### config.mk
export PLATFORM = ihp-sg13g2
export DESIGN_NAME = bram_stream_reader
export DESIGN_NICKNAME = d
export VERILOG_FILES = /design/src/rtl/bram_stream_reader_pkg.sv /design/src/rtl/bram_stream_reader_stream_fifo2.sv /design/src/rtl/bram_stream_reader.sv
export SDC_FILE = /design/constraint.sdc
export NUM_CORES = 1
export LEC_CHECK = 0
export ABC_CLOCK_PERIOD_IN_PS = 1100
export BUFFER_PORTS_ARGS = -buffer_cell sg13g2_buf_2
export CORE_MARGIN = 20
export CORE_UTILIZATION = 50
export DETAILED_ROUTE_END_ITERATION = 10
export GPL_TIMING_DRIVEN = 0
export PLACE_DENSITY = 0.78
export SLEW_MARGIN = 25
export SYNTH_ARGS = -nofsm -noshare
export SYNTH_HDL_FRONTEND = slang
export SYNTH_SLANG_ARGS = --single-unit
export TNS_END_PERCENT = 20
### constraint.sdc
create_clock -name clk -period 1.1 [get_ports clk]
set_input_delay 0.11 -clock clk [delete_from_list [all_inputs] [get_ports clk]]
set_output_delay 0.11 -clock clk [all_outputs]
set_load 0.01 [all_outputs]
### src/rtl/bram_stream_reader_pkg.sv
// bram_stream_reader_pkg: state encoding and RAM geometry shared by the reader and the write-side loader.
package bram_stream_reader_pkg;
  localparam int RAM_ADDR_WIDTH = 15;
  localparam int RAM_DATA_WIDTH = 256;
  typedef enum logic [1:0] {S_IDLE, S_RUN, S_DRAIN, S_DONE} state_t;
endpackage

### src/rtl/bram_stream_reader_stream_fifo2.sv
// stream_fifo2: 2-entry register FIFO; head word drives o_data directly.
module stream_fifo2 #(
  parameter int W = 256
) (
  input  logic         clk,
  input  logic         rst_n,
  input  logic         i_push,
  input  logic [W-1:0] i_data,
  input  logic         i_pop,
  output logic [W-1:0] o_data,
  output logic [1:0]   o_count
);
  logic [W-1:0] r_mem [2];
  logic         r_wp, r_rp;
  logic [1:0]   r_count;
  logic         w_push, w_pop;
  assign w_pop   = i_pop && (r_count != 2'd0);
  assign w_push  = i_push && ((r_count != 2'd2) || w_pop);
  assign o_data  = r_mem[r_rp];
  assign o_count = r_count;
  always_ff @(posedge clk or negedge rst_n) begin
    if (!rst_n) begin
      r_mem[0] <= '0;
      r_mem[1] <= '0;
      r_wp     <= 1'b0;
      r_rp     <= 1'b0;
      r_count  <= 2'd0;
    end else begin
      if (w_push) begin
        r_mem[r_wp] <= i_data;
        r_wp        <= ~r_wp;
      end
      if (w_pop) r_rp <= ~r_rp;
      r_count <= r_count + 2'(w_push) - 2'(w_pop);
    end
  end
endmodule

### src/rtl/bram_stream_reader.sv
// bram_stream_reader: walks a RAM address range on the read port and streams the words out on valid/ready.
module bram_stream_reader
  import bram_stream_reader_pkg::*;
#(
  parameter int ADDR_WIDTH = RAM_ADDR_WIDTH,
  parameter int DATA_WIDTH = RAM_DATA_WIDTH,
  parameter int LEN_WIDTH  = 16
) (
  input  logic                  clk,
  input  logic                  rst_n,
  input  logic                  start,
  input  logic [ADDR_WIDTH-1:0] base_addr,
  input  logic [LEN_WIDTH-1:0]  num_words,
  output logic                  busy,
  output logic                  done,
  output logic [ADDR_WIDTH-1:0] ram_addr_b,
  input  logic [DATA_WIDTH-1:0] ram_dout_b,
  output logic                  m_valid,
  input  logic                  m_ready,
  output logic [DATA_WIDTH-1:0] m_data,
  output logic                  m_last
);
  state_t                r_state;
  logic [ADDR_WIDTH-1:0] r_addr;
  logic [LEN_WIDTH-1:0]  r_issue_left, r_beat_left;
  logic                  r_inflight, r_busy, r_done;
  logic [1:0]            w_count;
  logic                  w_pop, w_issue;
  assign m_valid    = w_count != 2'd0;
  assign w_pop      = m_valid && m_ready;
  assign m_last     = m_valid && (r_beat_left == LEN_WIDTH'(1));
  assign ram_addr_b = r_addr;
  assign busy       = r_busy;
  assign done       = r_done;
  // Credit: a word already in flight will land next cycle, so count it against the 2 FIFO slots.
  assign w_issue = (r_state == S_RUN) &&
                   (({1'b0, w_count} + {2'b0, r_inflight} - {2'b0, w_pop}) < 3'd2);
  stream_fifo2 #(.W(DATA_WIDTH)) u_fifo (
    .clk     (clk),
    .rst_n   (rst_n),
    .i_push  (r_inflight),
    .i_data  (ram_dout_b),
    .i_pop   (w_pop),
    .o_data  (m_data),
    .o_count (w_count)
  );
  always_ff @(posedge clk or negedge rst_n) begin
    if (!rst_n) begin
      r_state      <= S_IDLE;
      r_addr       <= '0;
      r_issue_left <= '0;
      r_beat_left  <= '0;
      r_inflight   <= 1'b0;
      r_busy       <= 1'b0;
      r_done       <= 1'b0;
    end else begin
      r_inflight <= w_issue;
      if (w_issue) begin
        r_addr       <= r_addr + ADDR_WIDTH'(1);
        r_issue_left <= r_issue_left - LEN_WIDTH'(1);
      end
      if (w_pop) r_beat_left <= r_beat_left - LEN_WIDTH'(1);
      case (r_state)
        S_IDLE: if (start) begin
          r_addr       <= (num_words == '0) ? r_addr : base_addr;
          r_issue_left <= num_words;
          r_beat_left  <= num_words;
          r_busy       <= 1'b1;
          r_state      <= (num_words == '0) ? S_DONE : S_RUN;
        end
        S_RUN: if (w_issue && r_issue_left == LEN_WIDTH'(1)) r_state <= S_DRAIN;
        S_DRAIN: if (w_pop && m_last) begin
          r_state <= S_DONE;
          r_done  <= 1'b1;
          r_busy  <= 1'b0;
        end
        // Entered from IDLE on an empty command, DONE spends one busy cycle before pulsing done.
        S_DONE: if (r_done) begin
          r_done  <= 1'b0;
          r_state <= S_IDLE;
        end else begin
          r_done <= 1'b1;
          r_busy <= 1'b0;
        end
      endcase
    end
  end
endmodule
* Word-level counts from Yosys, hierarchy flattened
Cells that the tools add are included.
** Word-level totals
- Register bits :: 568
- ROM bits :: 0
- Output and inout bits :: 275
- RAM bits :: 0
- Memories :: 0
- Bits in latches :: 0
- Bits of input ports :: 291
- Logic and storage cells :: 85
** Cells by class
- Bitwise logic cells :: 4
- Shift-type cells :: 0
- Reductions and logical operators :: 17
- Mux-type cells :: 29
- Div/mod/pow operators :: 0
- Order comparisons :: 4
- Equal/unequal tests :: 12
- Multipliers :: 0
- Add/sub/neg operators :: 7
** Operators with widths (count)
- $mux W256 :: 4
- $bwmux W512 :: 1
- $demux W256 S1 :: 1
- $mux W16 :: 6
- $mux W15 :: 4
- $eq A16 B1 Y1 const B :: 2
- $sub A16 B1 Y16 const B :: 2
- $logic_not A16 Y1 :: 1
- $add A15 B1 Y15 const B :: 1
- $mux W2 :: 5
- $ne A2 B2 Y1 const B :: 5
- $logic_and A1 B1 Y1 :: 8
- $pmux W2 S4 :: 1
- $reduce_and A4 Y1 :: 2
- $mux W1 :: 5
- $eq A2 B2 Y1 const B :: 2
- $ge A2 B2 Y1 const B :: 2
- $not A1 Y2 :: 2
- $reduce_bool A2 Y1 :: 2
- $add A2 B1 Y3 :: 1
- $lt A3 B2 Y1 const B :: 1
- $ne A3 B3 Y1 const B :: 1
- $pmux W1 S3 :: 1
- $reduce_bool A3 Y1 :: 1
- 11 further kinds :: 12

* Depth between registers and ports, before layout
Gate-level depths: netlist of run 1.
- Depth in word-level cells :: 8
- Depth in mapped cells :: 9
- Mapped depth without buffers :: 5

* Cells and area by module
A second synthesis of run 1 with hierarchy kept.
** Unflattened totals
- Cells, all modules :: 1842
- Area total of the unflattened synthesis :: 48402.6 um^2
** By module, submodules not included
- stream_fifo2 :: instances 1, area an instance 42553.1 um^2, cells an instance 1460, sequential area each 25278.2 um^2
- bram_stream_reader :: instances 1, area an instance 5849.6 um^2, cells an instance 382, sequential area each 2547.4 um^2

* Least setup slack after synthesis of run 1
OpenSTA, ideal clock, no wires.
- Path kind :: register -> register
- Start :: register u_fifo.r_count[1], in the netlist u_fifo.o_count[1]
- End :: register r_beat_left[15]
- Stages on the path, launching flop included :: 10
- Slack :: -0.085 ns
- Arrival time :: 1.057 ns
- Data required time :: 0.972 ns
- Buffers on the path :: 4
- Cells stage by stage :: dfrbpq_1 -> buf_8 -> o21ai_1 -> buf_4 -> or3_1 -> buf_2 -> buf_8 -> nor4_1 -> xnor2_1 -> a21oi_1
** On the way
- Longest elaborated chain between the ends :: 5
** RTL lines
- start, declared :: RTL line bram_stream_reader_stream_fifo2.sv:15 : logic [1:0] r_count;
- start signal, assigned :: RTL line bram_stream_reader_stream_fifo2.sv:34 : r_count <= r_count + 2'(w_push) - 2'(w_pop);
- $reduce_bool A2 Y1 (*) :: RTL line bram_stream_reader.sv:29 : assign m_valid = w_count != 2'd0;
- $logic_and A1 B1 Y1 (*) :: RTL line bram_stream_reader.sv:30 : assign w_pop = m_valid && m_ready;
- $mux W16 (*) :: RTL line bram_stream_reader.sv:62 : if (w_pop) r_beat_left <= r_beat_left - LEN_WIDTH'(1);
- $mux W16 :: RTL line bram_stream_reader.sv:64 : S_IDLE: if (start) begin
- $mux W16 (*) :: RTL line bram_stream_reader.sv:63 : case (r_state)
- end signal, assigned :: RTL line bram_stream_reader.sv:62
- end signal, assigned :: RTL line bram_stream_reader.sv:67 : r_beat_left <= num_words;
- end, declared :: RTL line bram_stream_reader.sv:25 : logic [LEN_WIDTH-1:0] r_issue_left, r_beat_left;
Every way passes the cells marked *; elsewhere a longest branch is shown, timed or not.
A chain may end at the register's enable or synchronous reset.

* Worst setup path in the final report of run 1
- Start :: register r_beat_left[6]
- End :: output port m_last
** On the way
- Longest elaborated chain between the ends :: 2
** RTL lines
- $eq A16 B1 Y1 :: RTL line bram_stream_reader.sv:31 : assign m_last = m_valid && (r_beat_left == LEN_WIDTH'(1));
- $logic_and A1 B1 Y1 :: RTL line bram_stream_reader.sv:31
- end, declared :: RTL line bram_stream_reader.sv:21 : output logic m_last
No other way between the ends.

==> metrics.txt, run 1 <==
routability congestion estimate=~0.60; Synth Area per Inst=26.6 um2; CP startpoint kind=flop; top cells by count, synth=771 x mux2_1, 568 x dfrbpq_1, 54 x buf_8; worst min path class=in2reg; Critical Path RT=roughly 1 ns; Post-Route WL=roughly 130000 um; fin crit period=between 1 and 1.5 ns; I/O pins=~570; H-tree levels=4; max-fanout violation count=1; via count=19900; net count after synthesis=approximately 2000; remaining routing DRC violations=0; DR WL Metal4=between 4000 and 5000 um; largest family of logic cells by synthesized area=multiplexers; MaxCap Viol Count=0; Initial Util=slightly above 50%; TritonCTS clock tree=built; area of the multi-input gates=between 0.015 and 0.02 mm2; Simple-Gate Fraction of Synth Area=between 3 and 4%; Fillers=about 3000; CP max stage delay=0.22 ns; clock-pin slew on the worst setup and hold paths=around 0.030 ns; placed cells=2517; Fmax=between 700 and 800 MHz; count leader, synth=mux2_1; clk_skew=~0.015 ns; NumNets Final=roughly 3300; fin cells=around 3000; Num Clock Sinks=~570; placed inst area=0.0533 mm2; initial antenna violation count=1; mux contribution to synthesized area=between 20% and 30%; final setup fails=just under 800; n_diodes=0; layout cell share with drive strength beyond 1=between 30% and 40%; Post-DP HPWL=about 84000 um; worst-path fanout max=2; Hold Fails Final Rpt=0; WL/cell=42.4 um; failing checks=fanout limit, setup timing; chip height=about 350 um; design area=about 0.069 mm2; DR pass1 iterations=4; Seq/Total Area, Yosys=roughly three fifths; worst skew pair latency=roughly 0.34 ns; GRT overflow=0; area leader, netlist=dfrbpq_1; arrival time worst endpoint=about 1.3 ns; largest net degree at the start of global routing=17; Slowest cell on crit path=or4_1; pwr dens=~1700 mW/mm2; port buffer count=between 500 and 600; Clk Tree Root Cell=buf_16; die area=~0.12 mm2; XOR/XNOR Fraction of Synth Area=less than 1%; leakage power=between 2000 and 2500 nW; Well Taps=0; Max clock buf depth=3; first-pass GRT wire length=~180000 um; Slew Viols, Final=0; post-synthesis cell type count=35; Metal3 wire length=around 53000 um; ys flop type=dfrbpq_1; post-synthesis compound-gate area fraction=between 1.5 and 2%; slew margin rel.=85.8%; CP endpoint kind=primary output; GR Util All Layers=around 13%; Final Cycle Share=124%; drt first-iter violations=roughly 1300; critical-path cell list=or3_1 > or4_1 > nor3_2 > and2_1 > buf_2; Row Count=80; status=finished, violations left; post-route antenna net violation count=0; Num CTS Buffers=88; register bit total from synthesis=approximately 570; Metal2 WL=70100 um; Sequential cell area=0.0278 mm2; Layout area overhead=47.5%; Post-Syn Area=approximately 0.047 mm2; number of global-route vias before repair=20900; Crit Path Category=reg2out; cells after synthesis=~1800; Tightest Pin Transition=about 0.36 ns; Synth warnings=1; Horiz. Die Dim=between 300 and 400 um; post-synth top area share=between 50% and 60%; Avg Vias per Cell=about 6.6; core area=around 0.092 mm2; VDD IR-drop max=~37 mV; Util after Layout=roughly three quarters; largest cells by area after synthesis=dfrbpq_1 60%, mux2_1 30%, buf_8 2.7%; unrepaired setup endpoints after global routing=true; setup ws final=-0.265 ns
what timing repair did:
action                                   CTS  global route
pin swaps                                 18            24
setup buffers                             48            80
resized for setup                        351           238
endpoints found under the hold margin    559             0
hold buffers                             287             0
endpoints found under the setup margin  1041          1118
final timing paths:
path,from,endpoint,slack [ns],cells past startpoint
max in group asynchronous,rst_n,r_beat_left[9],-0.03,5
max reg2reg,u_fifo.o_count[1],u_fifo.r_mem[427],-0.26,13
max,r_beat_left[6],m_last,-0.27,5
min,base_addr[10],ram_addr_b[10],0.06,3
min reg2reg,u_fifo.r_wp,u_fifo.r_wp,0.30,1
min in group asynchronous,rst_n,u_fifo.r_mem[477],0.27,2
placed cells by master (no fill, tap or decap), types with 8 or more instances in the layout:
master	count
buf_1	169
nand4_1	9
buf_8	108
dfrbpq_1	558
nand2_1	13
nor3_1	10
o21ai_1	25
nor3_2	11
nand3_1	8
nor4_2	9
mux2_1	768
buf_2	582
nor2_1	34
buf_4	17
dfrbpq_2	10
xnor2_1	22
a21oi_1	44
inv_1	15
buf_16	221
nor4_1	13
dlygate4sd3_1	287
report_power, final:
group	internal (mW)	total [mW]	switching [mW]
Sequential	42.3	46.3	4.02
Combinational	31.3	49.3	17.9
Clock	12.8	19.3	6.49
stage by stage:
| step | setup TNS (ns) | total power [mW] | setup WS (ns) | hold slack (ns) |
|---|---|---|---|---|
| floorplan | -0.324 | 67.8 | -0.0471 | 0.207 |
| global placement | -3304.72 | 79.8 | -5.93 | 0.284 |
| detailed placement | -467.46 | 80.9 | -0.786 | 0.284 |
| CTS | -192.72 | 108 | -0.349 | 0.00375 |
| global route | -172.00 | 118 | -0.375 | 0.0161 |
| finish | -116.98 | 115 | -0.265 | 0.0588 |
registers in the layout (all words and copies together) (netlist names):
register and flops:
r_beat_left 16, u_fifo.o_count 2, r_state 2, done 1, u_fifo.r_wp 1, busy 1
ram_addr_b 15, u_fifo.r_rp 1, r_inflight 1, u_fifo.r_mem 512, r_issue_left 16
kinds of logic (layout without fill, tap and decap cells):
family / after synthesis / count (layout)
AOI/OAI and AO/OA: 81 / 81
xor gates and xnor gates: 29 / 29
buffers and inverters: 148 / 1399
DFF: 568 / 568
muxes: 771 / 771
and+or+nand+nor: 160 / 160
cell type report:
class	instances	area share [%]
sequential	568	40.5
multi-input combinational	1041	24.5
timing repair buffer	1174	23.9
clock buffer	97	6.39
buffer	113	4.58
inverter	15	0.119
worst max-delay path: cells and delay by family, from the launching register on:
| family | cells | cell delay, ns |
|---|---|---|
| buffers and inverters | 1 | 0.10 |
| DFF | 1 | 0.18 |
| and+or+nand+nor | 4 | 0.64 |
routing by layer:
metal	GRT usage, %	share of wire [%]	vias up
Metal4	0.455	3.7	10
Metal5	0	0.013	-
Metal2	32.9	55	9944
Metal3	19.7	41	654
Metal1	-	-	9286
Power figures use the tool's default switching activity.
==> run 2: changes to the inputs <==
--- a/config.mk
+++ b/config.mk
@@ -7,6 +7,7 @@
 export LEC_CHECK = 0
 export ABC_CLOCK_PERIOD_IN_PS = 1100
 export BUFFER_PORTS_ARGS = -buffer_cell sg13g2_buf_2
+export CAP_MARGIN = 20
 export CORE_MARGIN = 20
 export CORE_UTILIZATION = 50
 export DETAILED_ROUTE_END_ITERATION = 10
@@ -15,5 +16,6 @@
 export SLEW_MARGIN = 25
 export SYNTH_ARGS = -nofsm -noshare
 export SYNTH_HDL_FRONTEND = slang
+export SYNTH_HIERARCHICAL = 1
 export SYNTH_SLANG_ARGS = --single-unit
 export TNS_END_PERCENT = 20
==> metrics.txt, run 2 <==
status=finished, violations left; failing checks=fanout limit, setup timing; port buffer count=565; Sequential cell area=0.0278 mm2; slew margin rel.=between 80% and 90%; cells after synthesis=1842; hold path depth=3; Row Count=81; worst-path fanout max=8; Crit Path Category=reg2reg; routability congestion estimate=roughly 0.64; Largest Register=u_fifo/r_mem; setup_tns=-194.01 ns; drt first-iter violations=roughly 1600; largest registers=u_fifo/r_mem (512), r_beat_left (16), r_issue_left (16); CP endpoint kind=flop; Hold Path End=ram_addr_b[14]; Hold Fails Final Rpt=0; Reg2Reg Setup Slack=-0.37 ns; NumNets Final=3384; count leader, synth=mux2_1; post-route antenna net violation count=0; Slew Viols, Final=0; layout cell share with drive strength beyond 1=about a third; post-synth top area share=a little under three fifths; DR pass1 iterations=5; hold wc startpoint=base_addr[14]; Critical Path RT=approximately 1.3 ns; commonest non-fill, non-tap cell in the layout=mux2_1; die area=roughly 0.12 mm2; Synth warnings=4; Metal2 WL=70400 um; Post-Syn Area=0.0484 mm2; Horiz. Die Dim=~350 um; initial antenna violation count=2; Clk Tree Root Cell=buf_16; VDD IR-drop max=~23 mV; Fillers=slightly above 3000; pre-CTS WS=-1.31 ns; remaining routing DRC violations=0; ys flop type=dfrbpq_1; commonest non-fill, non-tap cells in the layout=738 x mux2_1, 568 x buf_2, 560 x dfrbpq_1, 286 x dlygate4sd3_1, 246 x buf_16; Layout area overhead=45.5%; post-synthesis cell type count=37; Tightest Pin Transition=0.344 ns; Num CTS Buffers=88; Final Cycle Share=133%; worst min path class=in2reg; GR Util All Layers=~14%; Post-Route WL=between 100000 and 150000 um; arrival time worst endpoint=about 1.7 ns; design area=between 0.07 and 0.08 mm2; Num Clock Sinks=approximately 570; register bit total from synthesis=about 570; Worst R2R Start=u_fifo/o_count[0]; MaxCap Viol Count=0; core area=approximately 0.095 mm2; placed inst area=0.0551 mm2; first-pass GRT wire length=between 150000 and 200000 um; Util after Layout=74.1%; top cells by count, synth=742 x mux2_1, 568 x dfrbpq_1, 56 x a21oi_1; number of global-route vias before repair=21900; DR WL Metal4=slightly below 7000 um; max-fanout violation count=1; clk_skew=roughly 0.009 ns; Max clock buf depth=3; GRT overflow=0; Seq/Total Area, Yosys=a little under three fifths; unrepaired setup endpoints after global routing=true; max reg flops=around 510; Post-DP HPWL=~96000 um; net count after synthesis=roughly 2100; H-tree levels=4; setup ws final=-0.367 ns; largest cells by area after synthesis=dfrbpq_1 57%, mux2_1 28%, buf_16 4.1%; final setup fails=between 800 and 900; Synth Area per Inst=roughly 26 um2; Avg Vias per Cell=slightly below 7; area leader, netlist=dfrbpq_1; area of the multi-input gates=approximately 0.018 mm2; largest net degree at the start of global routing=17; CP startpoint kind=flop; reg-to-reg endpoint=u_fifo/r_mem[41]; Initial Util=between 50% and 60%; pwr dens=between 1500 and 2000 mW/mm2; Metal3 wire length=~67000 um; clock-pin slew on the worst setup and hold paths=approximately 0.030 ns; WL/cell=approximately 47 um; leakage power=~2500 nW; TritonCTS clock tree=built; worst skew pair latency=approximately 0.34 ns; via count=21500; n_diodes=0; cell depth of the worst flop-to-flop path=9; fin crit period=approximately 1.5 ns; Fmax=682 MHz; chip height=between 300 and 400 um; I/O pins=between 500 and 600; Well Taps=0
==> run 2: cell count changes after synthesis, sizes merged, moves of 9 or more <==
cell	delta
xnor2	-9
mux2	-29
nand2	+12
nor3	+9
a21oi	+12
nand3	+20
inv	+9
nand3b	+13
buf	-9
a21o	+31
a221oi	+18
==> run 2: what timing repair did <==
| item | 4_1_cts | 5_1_grt |
|---|---|---|
| setup endpoints to repair | 1014 | 1077 |
| hold buffers | 286 | 0 |
| setup buffers | 68 | 42 |
| pin swaps | 30 | 26 |
| endpoints found under the hold margin | 558 | 0 |
| gates resized for setup | 470 | 119 |
==> run 2: cell families (layout without fill, tap and decap cells) <==
kind of cell	count (synthesis)	after routing	synth area share, %
AOI/OAI and AO/OA	141	141	3.14
xor gates and xnor gates	16	16	0.480
buffers and inverters	148	1406	6.47
DFF	568	568	57.5
muxes	742	742	27.8
and+or+nand+nor	227	227	4.61
==> run 2: worst max-delay path by stage <==
stage / from / end / slack (ns) / cells after the start
finish: u_fifo/o_count[0] / u_fifo/r_mem[41] / -0.37 / 9
global route: u_fifo/o_count[0] / u_fifo/r_mem[42] / -0.45 / 9
CTS: u_fifo/o_count[1] / done / -0.36 / 18
detailed placement: u_fifo/o_count[0] / u_fifo/r_mem[251] / -1.31 / 10
global placement: rst_n / u_fifo/r_mem[308] / -6.08 / 1
floorplan: u_fifo/o_count[0] / u_fifo/r_mem[100] / -0.16 / 8
==> run 2: final cells by class <==
type                    instances  share of cell area [%]
plain buffers                 120                    5.47
clock buffers                  97                    6.25
inverters                      24                   0.198
multi-input cells            1126                    25.0
flip-flops and latches        568                    39.5
repair buffers               1165                    23.6
==> run 2: layer usage <==
layer / track usage, % / up-vias / part of all wire, %
Metal5: 0 / - / 0.16
Metal4: 0.546 / 22 / 4.7
Metal3: 24.1 / 979 / 46
Metal2: 33.3 / 10800 / 49
Metal1: - / 9700 / -
==> run 2: critical path, stage by stage (launching register included) <==
cell and delay (ns):
dfrbpq_2 0.19, o21ai_1 0.16, inv_2 0.09, buf_8 0.10, o21ai_1 0.13, buf_8 0.15, buf_8 0.10, buf_8 0.07
buf_4 0.13, mux2_1 0.21
==> run 2: metrics by stage <==
stage / instances / hold slack (ns) / total power, mW
after floorplan: 1842 / 0.207 / 66.9
after global placement: 2407 / 0.296 / 79.3
after detailed placement: 2619 / 0.296 / 80.6
after CTS: 3068 / 0.00867 / 108
after global routing: 3100 / -0.0000365 / 116
final: 3100 / 0.0681 / 113
==> run 2: report_power, final <==
part | total (mW) | switching [mW] | internal [mW]
sequential | 46.9 | 4.51 | 42.4
combinational | 46.3 | 18.3 | 28.0
clock | 19.5 | 6.67 | 12.8
